**src/rtl/serial_word_tx.sv**
```systemverilog
// rtl/serial_word_tx.sv - LSB-first parallel-to-serial word transmitter with clear and framing strobes
//
// Accepts a WIDTH-bit word on a valid/ready handshake, issues a one-cycle
// clear strobe, then shifts the word out LSB first, one bit per clock,
// followed by GAP idle cycles before the next word can be accepted.
//
// Ports:
//   t_clk       clock, all state updates on the rising edge
//   r           asynchronous active-high reset
//   load_valid  producer has a word on load_data
//   load_data   word to transmit, captured on the handshake edge
//   load_ready  block can accept a word (high only while idle)
//   sclr        one-cycle clear strobe to the downstream serial stage, precedes bit 0
//   sout        serial data, LSB first
//   sval        sout carries a valid bit this cycle
//   sfirst      high with bit 0 of a word
//   slast       high with bit WIDTH-1 (the sign bit) of a word
module serial_word_tx #(
    parameter int WIDTH = 8,
    parameter int GAP   = 0
) (
    input  logic             t_clk,
    input  logic             r,
    input  logic             load_valid,
    input  logic [WIDTH-1:0] load_data,
    output logic             load_ready,
    output logic             sclr,
    output logic             sout,
    output logic             sval,
    output logic             sfirst,
    output logic             slast
);

    localparam int CW = $clog2(WIDTH);
    localparam logic [CW-1:0] BIT_LAST = CW'(WIDTH - 1);
    localparam logic [7:0]    GAP_LAST = (GAP > 0) ? 8'(GAP - 1) : 8'd0;

    typedef enum logic [1:0] {
        ST_IDLE,
        ST_PREP,
        ST_SHIFT,
        ST_GAP
    } state_t;

    state_t           state;
    state_t           state_d;
    logic [WIDTH-1:0] shreg;
    logic [CW-1:0]    cnt;
    logic [7:0]       gcnt;

    always_ff @(posedge t_clk or posedge r) begin
        if (r) begin
            state <= ST_IDLE;
        end else begin
            state <= state_d;
        end
    end

    always_ff @(posedge t_clk or posedge r) begin
        if (r) begin
            shreg <= '0;
            cnt   <= '0;
            gcnt  <= '0;
        end else begin
            case (state)
                ST_IDLE: begin
                    if (load_valid) begin
                        shreg <= load_data;
                    end
                end
                ST_PREP: begin
                    cnt <= '0;
                end
                ST_SHIFT: begin
                    shreg <= shreg >> 1;
                    gcnt  <= '0;
                    // Hold at the last index rather than wrapping; PREP re-arms it.
                    if (cnt != BIT_LAST) begin
                        cnt <= cnt + CW'(1);
                    end
                end
                ST_GAP: begin
                    gcnt <= gcnt + 8'd1;
                end
                default: begin
                    shreg <= shreg;
                end
            endcase
        end
    end

    // Outputs decode only from state and registers, never from inputs.
    always_comb begin
        state_d    = state;
        load_ready = 1'b0;
        sclr       = 1'b0;
        sout       = 1'b0;
        sval       = 1'b0;
        sfirst     = 1'b0;
        slast      = 1'b0;
        case (state)
            ST_IDLE: begin
                load_ready = 1'b1;
                if (load_valid) begin
                    state_d = ST_PREP;
                end
            end
            ST_PREP: begin
                sclr    = 1'b1;
                state_d = ST_SHIFT;
            end
            ST_SHIFT: begin
                sval   = 1'b1;
                sout   = shreg[0];
                sfirst = (cnt == '0);
                slast  = (cnt == BIT_LAST);
                if (cnt == BIT_LAST) begin
                    state_d = (GAP > 0) ? ST_GAP : ST_IDLE;
                end
            end
            ST_GAP: begin
                if (gcnt == GAP_LAST) begin
                    state_d = ST_IDLE;
                end
            end
            default: begin
                state_d = ST_IDLE;
            end
        endcase
    end

endmodule

```
**config.mk**
```make
export PLATFORM = asap7
export DESIGN_NAME = serial_word_tx
export DESIGN_NICKNAME = d
export VERILOG_FILES = /design/src/rtl/serial_word_tx.sv
export SDC_FILE = /design/constraint.sdc
export NUM_CORES = 1
export LEC_CHECK = 0
export ABC_AREA = 1
export ABC_CLOCK_PERIOD_IN_PS = 564
export CORE_AREA = 2 2 8.4 8.6
export CORNER = TC
export DETAILED_ROUTE_END_ITERATION = 8
export DIE_AREA = 0 0 10.4 10.6
export DONT_BUFFER_PORTS = 1
export PLACE_DENSITY = 0.67
export SETUP_SLACK_MARGIN = 50.0
export SYNTH_ARGS = -nofsm -noshare
export SYNTH_HDL_FRONTEND = slang
export SYNTH_SLANG_ARGS = --single-unit
```
**constraint.sdc**
```tcl
# times in ps, capacitances in fF
create_clock -name t_clk -period 564 [get_ports t_clk]
set_clock_uncertainty 15 [all_clocks]
set_input_delay 56.4 -clock t_clk [delete_from_list [all_inputs] [get_ports t_clk]]
set_output_delay 56.4 -clock t_clk [all_outputs]
set_load 0.5 [all_outputs]
```
==> key figures, run 1 <==
Global route
  • Largest net degree at the start of global routing: 22
  • Total congestion overflow: 0
  • Vias in the first global route: roughly 1100
  • First-pass GRT wire length: approximately 490 um
  • GRT Util Overall: 3.370%

Final layout
  • Final core occ: 50.69%
  • Share of layout cells above drive strength 1: 17.45%
  • Final Cell Area: 19.89 um2
  • Fillers: 223
  • Ant diodes: 0
  • Synth-to-Final Area Change: 11.90%
  • Most frequent cells in the layout: DFFASRHQNx1 (21), TIEHIx1 (21), NOR2x1 (19), AO21x1 (14)
  • Final #Nets: about 160

Die
  • Die area: about 110 um2
  • DIE WIDTH: 10.40 um
  • Initial core utilization: a little under half
  • Die height: 10.60 um
  • Row count: 23
  • Boundary pin count: 17
  • Core area: 39.23 um2

STA
  • Slew Viols, Final: 0
  • Final hold violations: 0
  • RSZ-0062 raised after global routing: false
  • Setup TNS: 0 ps
  • Fmax: 2.798 GHz
  • Setup slack after layout: ~210 ps
  • Hold_ws: 5.603 ps
  • Tmin final: 357.3 ps
  • Worst slew pin tran: approximately 180 ps
  • Slew HR: 44.33%
  • Setup violation total in the final timing report: 0
  • Final period utilization: 63.36%

Logic synthesis
  • Sequential area share after synthesis: 44.79%
  • Yosys reg bits: 21
  • Simple-gate share of the synthesized area: roughly 28%
  • Distinct cells, synth: 24
  • Syn Area/Cell: 0.1389 um2
  • Mapped Cells: ~130
  • Post-synthesis compound-gate area fraction: between 10% and 20%
  • Post-synthesis adder-cell area fraction: 0%
  • Main combinational cell family by area after synthesis: simple AND/OR/NAND/NOR gates
  • Xor/xnor share of the synthesized area: 0%
  • Syn Std Cell Area: roughly 18 um2
  • YS warnings: 1

Placed design
  • Post-DP Area: 19.52 um2
  • IO buf count: 0
  • Hpwl dp: approximately 230 um
  • Routability congestion estimate: 0.4962
  • Worst slack, placed: 260.6 ps

Route
  • DRT Wirelength: 293 um
  • WL/cell: 1.503 um
  • First DRT Iteration DRCs: 8
  • Router iterations before antenna repair: 2
  • DR DRC count: 0
  • Vias post-DR: 1096
  • Vias per cell: around 5.6
  • Antenna-violating nets left: 0

Status
  • Outcome: finished clean

Clocking
  • H-tree depth: 1
  • Post-CTS Repair Setup Buffers: 0
  • TritonCTS clock tree: done
  • Max clock buf depth: 2
  • Clock slew at the register clock pins of the worst setup and hold paths: 34 ps
  • Clock root buffer: BUFx2
  • CTS Buf Count: 3
  • Clock sinks: 21
  • Worst-Skew Late Latency: 47 ps

Setup path
  • Critical Path AT: 286 ps
  • Startpoint types: flip-flop
  • CP Max Fanout: 21
  • Worst setup EP type: output port
  • CP Data Required Time: 493 ps
  • Crit Path Class: flip-flop to output port

Power
  • Leakage: roughly 0.012 uW
  • Peak supply drop: 2465 uV
  • PD cells: 8776 nW/um2

Worst hold path
  • Hold Path Class: input pin to flip-flop

Job
  • Max-cap viol count: 0
-- repair_timing --
item                                   in CTS  in global routing
gates resized for setup                     0                  0
endpoints found under the hold margin       1                  0
hold buffers                                1                  0
-- kinds of logic (layout without fill, tap and decap cells) --
family / count (synthesis) / after routing
compound gates: 34 / 34
other cells: 1 / 21
buf+inv: 20 / 21
simple gates: 52 / 52
flops: 21 / 21
-- Yosys cell counts --
library cell,number,area (um2)
NOR2x1,19,1.662
BUFx3,2,0.1750
AND2x2,11,0.9623
NOR3x1,2,0.3208
AND3x1,3,0.2624
OR3x1,2,0.1750
AO32x1,1,0.1166
INVx1,11,0.4811
AO22x1,1,0.1312
OAI21x1,7,0.8165
OR4x1,1,0.1021
AO21x1,14,1.225
AND2x4,1,0.1458
TIEHIx1,1,0.04374
INVx2,3,0.1750
NOR2x2,1,0.1458
NAND2x1,10,0.8748
OA21x2,2,0.2041
NAND3x1,1,0.1604
NAND2x2,1,0.1458
BUFx6f,2,0.2916
DFFASRHQNx1,21,7.961
AOI21x1,9,1.050
INVx3,2,0.1458
-- power by group --
group | internal [uW] | leakage (uW) | switching [uW]
combinational | 32.9 | 0.00814 | 46.3
sequential | 58.8 | 0.00343 | 16.2
clock | 7.26 | 0.000273 | 13.0
total | 98.9 | 0.0118 | 75.6
-- registers in the layout (all words and copies together), names as in the netlist --
register,flops
gcnt,8
shreg,8
cnt,3
state,2
-- per-layer routing --
metal,routed length [um],up-vias,share of wire (%),global-route usage (%)
M7,0,-,0,0
M6,0,0,0,0
M5,16,0,5.5,1.585
M4,15,14,5.1,1.008
M3,147,37,50,7.147
M2,114,615,39,6.614
M1,-,430,-,-
-- per-stage QoR --
| stage | std cells | total power (uW) |
|---|---|---|
| 6_report | 195 | 174.5 |
| 5_1_grt | 195 | 182.4 |
| 4_1_cts | 195 | 176.5 |
| 3_5_place_dp | 190 | 156.7 |
| 3_3_place_gp | 190 | 154.7 |
| 2_1_floorplan | 148 | 154.3 |
-- area by class of cell --
type	count	area, um2	area share (%)
multi-input combinational	86	8.500	42.74
sequential	21	7.961	40.03
tap	46	1.341	6.745
tie	21	0.9185	4.619
inverter	16	0.8019	4.032
clock buffer	4	0.2916	1.466
timing repair buffer	1	0.07290	0.3666
-- path summary, 6_finish.rpt --
kind,from,endpoint,slack (ps),cells after the start
hold / removal,load_data[2],shreg[2]$_DFFE_PP0P_,6,3
min in group asynchronous,r,gcnt[6]$_DFFE_PP0P_,14,1
max in group asynchronous,r,shreg[6]$_DFFE_PP0P_,486,1
setup / recovery,state[1]$_DFFE_PP0P_,sout,207,3
hold reg to reg,gcnt[3]$_DFFE_PP0P_,gcnt[3]$_DFFE_PP0P_,48,1
setup reg to reg,state[1]$_DFFE_PP0P_,gcnt[5]$_DFFE_PP0P_,261,5
-- worst max-delay path, stage by stage, from the launching register on --
cell and delay [ps]:
DFFASRHQNx1 105, NOR2x2 68, INVx2 46, NOR2x1 17
(Power assumes the default switching activity.)
==> run 2: changes to the inputs <==
--- a/config.mk
+++ b/config.mk
@@ -6,13 +6,13 @@
 export NUM_CORES = 1
 export LEC_CHECK = 0
 export ABC_AREA = 1
-export ABC_CLOCK_PERIOD_IN_PS = 564
+export ABC_CLOCK_PERIOD_IN_PS = 300
 export CORE_AREA = 2 2 8.4 8.6
 export CORNER = TC
 export DETAILED_ROUTE_END_ITERATION = 8
 export DIE_AREA = 0 0 10.4 10.6
 export DONT_BUFFER_PORTS = 1
-export PLACE_DENSITY = 0.67
+export PLACE_DENSITY = 0.69
 export SETUP_SLACK_MARGIN = 50.0
 export SYNTH_ARGS = -nofsm -noshare
 export SYNTH_HDL_FRONTEND = slang
==> constraint.sdc (replaced) <==
# times in ps, capacitances in fF
create_clock -name t_clk -period 300 [get_ports t_clk]
set_clock_uncertainty 15 [all_clocks]
set_input_delay 30 -clock t_clk [delete_from_list [all_inputs] [get_ports t_clk]]
set_output_delay 30 -clock t_clk [all_outputs]
set_load 0.5 [all_outputs]
==> run 2 against run 1 <==
Compared with the run above:
- sequential share of layout area down 4.3 points
- die area unchanged
- first-iteration DRC count up 140%
- cell count up 13%
- via count up 11%
- combinational power up 150%
- wire length up 14%
- count of clock-buffer cells in the layout unchanged
- design area up 12%
- sequential power up 81%
- critical path depth up 1
- sequential cell count unchanged
- critical path type unchanged
- critical endpoint is now slast
==> key figures, run 2 (synthesis gave the netlist of run 1 again) <==
Die
  • Core area: 39.23 um2 (unchanged)
  • Die area: 110.2 um2 (unchanged)
  • Die height: 10.60 um (unchanged)
  • Boundary pin count: 17 (unchanged)
  • DIE WIDTH: 10.40 um (unchanged)
  • Initial core utilization: 45.30% (unchanged)
  • Row count: 23 (unchanged)

Power
  • PD cells: 17150 nW/um2 (+95%)
  • Leakage: 0.01492 uW (+26%)
  • Peak supply drop: 5926 uV (+140%)

STA
  • Worst slew pin tran: 178.2 ps (+0.08235 ps)
  • Setup TNS: 0 ps (unchanged)
  • Slew HR: 44.30% (about the same)
  • Final hold violations: 0 (unchanged)
  • RSZ-0062 raised after global routing: true
  • Slew Viols, Final: 0 (unchanged)
  • Hold_ws: 6.155 ps (+0.5519 ps)
  • Tmin final: approximately 250 ps
  • Final period utilization: between 80% and 90%
  • Setup violation total in the final timing report: 0 (unchanged)
  • Setup slack after layout: 50.60 ps (-156.1 ps)
  • Fmax: 4.010 GHz

Route
  • M2 WL: 134 um (+18%)
  • WL/cell: 1.507 um (+0.28%)
  • First DRT Iteration DRCs: 19 (+11)
  • Antenna-violating nets left: 0 (unchanged)
  • DR DRC count: 0 (unchanged)
  • Vias post-DR: 1222 (+11%)
  • Vias per cell: 5.529 (-1.6%)
  • Routed wl M4: 20 um (+33%)
  • M3 Routed Length: 163 um (+11%)
  • Router iterations before antenna repair: 2 (unchanged)
  • DRT Wirelength: 333 um (+14%)

Clocking
  • Clock sinks: 21 (unchanged)
  • Clock slew at the register clock pins of the worst setup and hold paths: 39 ps (+5 ps)
  • CTS Buf Count: 3 (unchanged)
  • Max clock buf depth: 2 (unchanged)
  • H-tree depth: 1 (unchanged)
  • TritonCTS clock tree: done
  • Worst-Skew Late Latency: 48 ps (about the same)
  • Clock root buffer: BUFx2

Setup path
  • Critical Path AT: 204 ps (-82 ps)
  • Startpoint types: flip-flop
  • R2R setup slack: 55 ps (-207 ps)
  • Reg2Reg Depth: 6 (+1)
  • Worst setup EP type: output port
  • Worst setup path startpoint: state[0]$_DFFE_PP0P_
  • Worst reg2reg path endpoint: gcnt[4]$_DFFE_PP0P_
  • CP Max Fanout: 5 (-76%)
  • FF-to-FF Start: state[1]$_DFFE_PP0P_
  • CP Data Required Time: 255 ps (-238 ps)
  • Crit Path Class: flip-flop to output port

Global route
  • Vias in the first global route: 1181 (+10%)
  • GRT Util Overall: 3.745% (+0.37 points)
  • Total congestion overflow: 0 (unchanged)
  • Largest net degree at the start of global routing: 22 (unchanged)
  • First-pass GRT wire length: 551 um (+13%)

Final layout
  • Final Cell Area: 22.31 um2 (+12%)
  • Share of layout cells above drive strength 1: 30.86% (+13 points)
  • Largest registers: gcnt: 8 flops, shreg: 8 flops, cnt: 3 flops
  • Leading cell type in the layout, fill and taps excluded: BUFx2
  • Multi-input gate area: 8.573 um2 (+0.86%)
  • Final #Nets: 187 (+16%)
  • Ant diodes: 0 (unchanged)
  • Most frequent cells in the layout: BUFx2 (23), DFFASRHQNx1 (21), TIEHIx1 (21), NOR2x1 (19), AO21x1 (13)
  • Fillers: 223 (unchanged)
  • Final core occ: 56.86% (+6.2 points)
  • Synth-to-Final Area Change: 25.51%
  • Register Area: 7.961 um2 (unchanged)

Placed design
  • Post-DP Area: 19.61 um2 (+0.45%)
  • Hpwl dp: 237.6 um (+2.3%)
  • IO buf count: 0 (unchanged)
  • Routability congestion estimate: 0.5084 (+2.5%)
  • Worst slack, placed: 36.90 ps (-223.7 ps)

Job
  • Max-cap viol count: 0 (unchanged)

Worst hold path
  • Hold Path Class: input pin to async pin

Status
  • Outcome: finished clean
==> run 2: cell count changes in the layout (fill, tap and decap cells not counted), sizes merged <==
cell,delta
BUF,+26
==> run 2: critical path: stages, from the launching register on <==
cell         delay [ps]
DFFASRHQNx1          72
INVx2                18
NOR2x2               21
BUFx12f              25
AND2x2               20
==> run 2: worst max-delay path by stage <==
stage | end | slack (ps) | cells after the start
2_1_floorplan | gcnt[4]$_DFFE_PP0P_ | 83 | 5
3_3_place_gp | shreg[5]$_DFFE_PP0P_ | 43 | 5
3_5_place_dp | shreg[5]$_DFFE_PP0P_ | 37 | 5
4_1_cts | slast | 49 | 4
5_1_grt | slast | 40 | 4
6_report | slast | 51 | 4
==> run 2: final cells by class <==
cell class / instances / area share, %
Clock buffer: 4 / 1.895
Inverter: 16 / 3.660
Multi-Input combinational cell: 86 / 38.43
Sequential cell: 21 / 35.69
Tap cell: 46 / 6.013
Tie cell: 21 / 4.118
Timing Repair Buffer: 27 / 10.20
==> run 2: power by group <==
group	leakage, uW	internal, uW	switching [uW]
logic	0.0110	91.6	104
clock network	0.000512	24.3	26.3
registers	0.00343	110	25.3
total	0.0149	226	156
==> run 2: stage by stage <==
| step | total power, uW | instances |
|---|---|---|
| after CTS | 376.8 | 219 |
| after detailed placement | 296.3 | 191 |
| after global placement | 292.4 | 191 |
| final | 382.5 | 221 |
| after global routing | 397.7 | 221 |
| after floorplan | 290.2 | 148 |
==> run 2: per-layer routing <==
metal	track usage (%)	vias to the layer above	part of all wire (%)
M7	0	-	0
M6	0	0	0
M5	1.509	0	4.2
M4	1.260	15	6.0
M3	7.175	44	49
M2	8.315	681	40
M1	-	482	-
==> run 2: what timing repair did <==
action	4_1_cts	5_1_grt
gates cloned	1	1
resized for setup	4	2
hold buffers	20	0
setup endpoints to repair	14	7
setup buffers	3	1
pin swaps	0	0
hold endpoints to repair	31	0
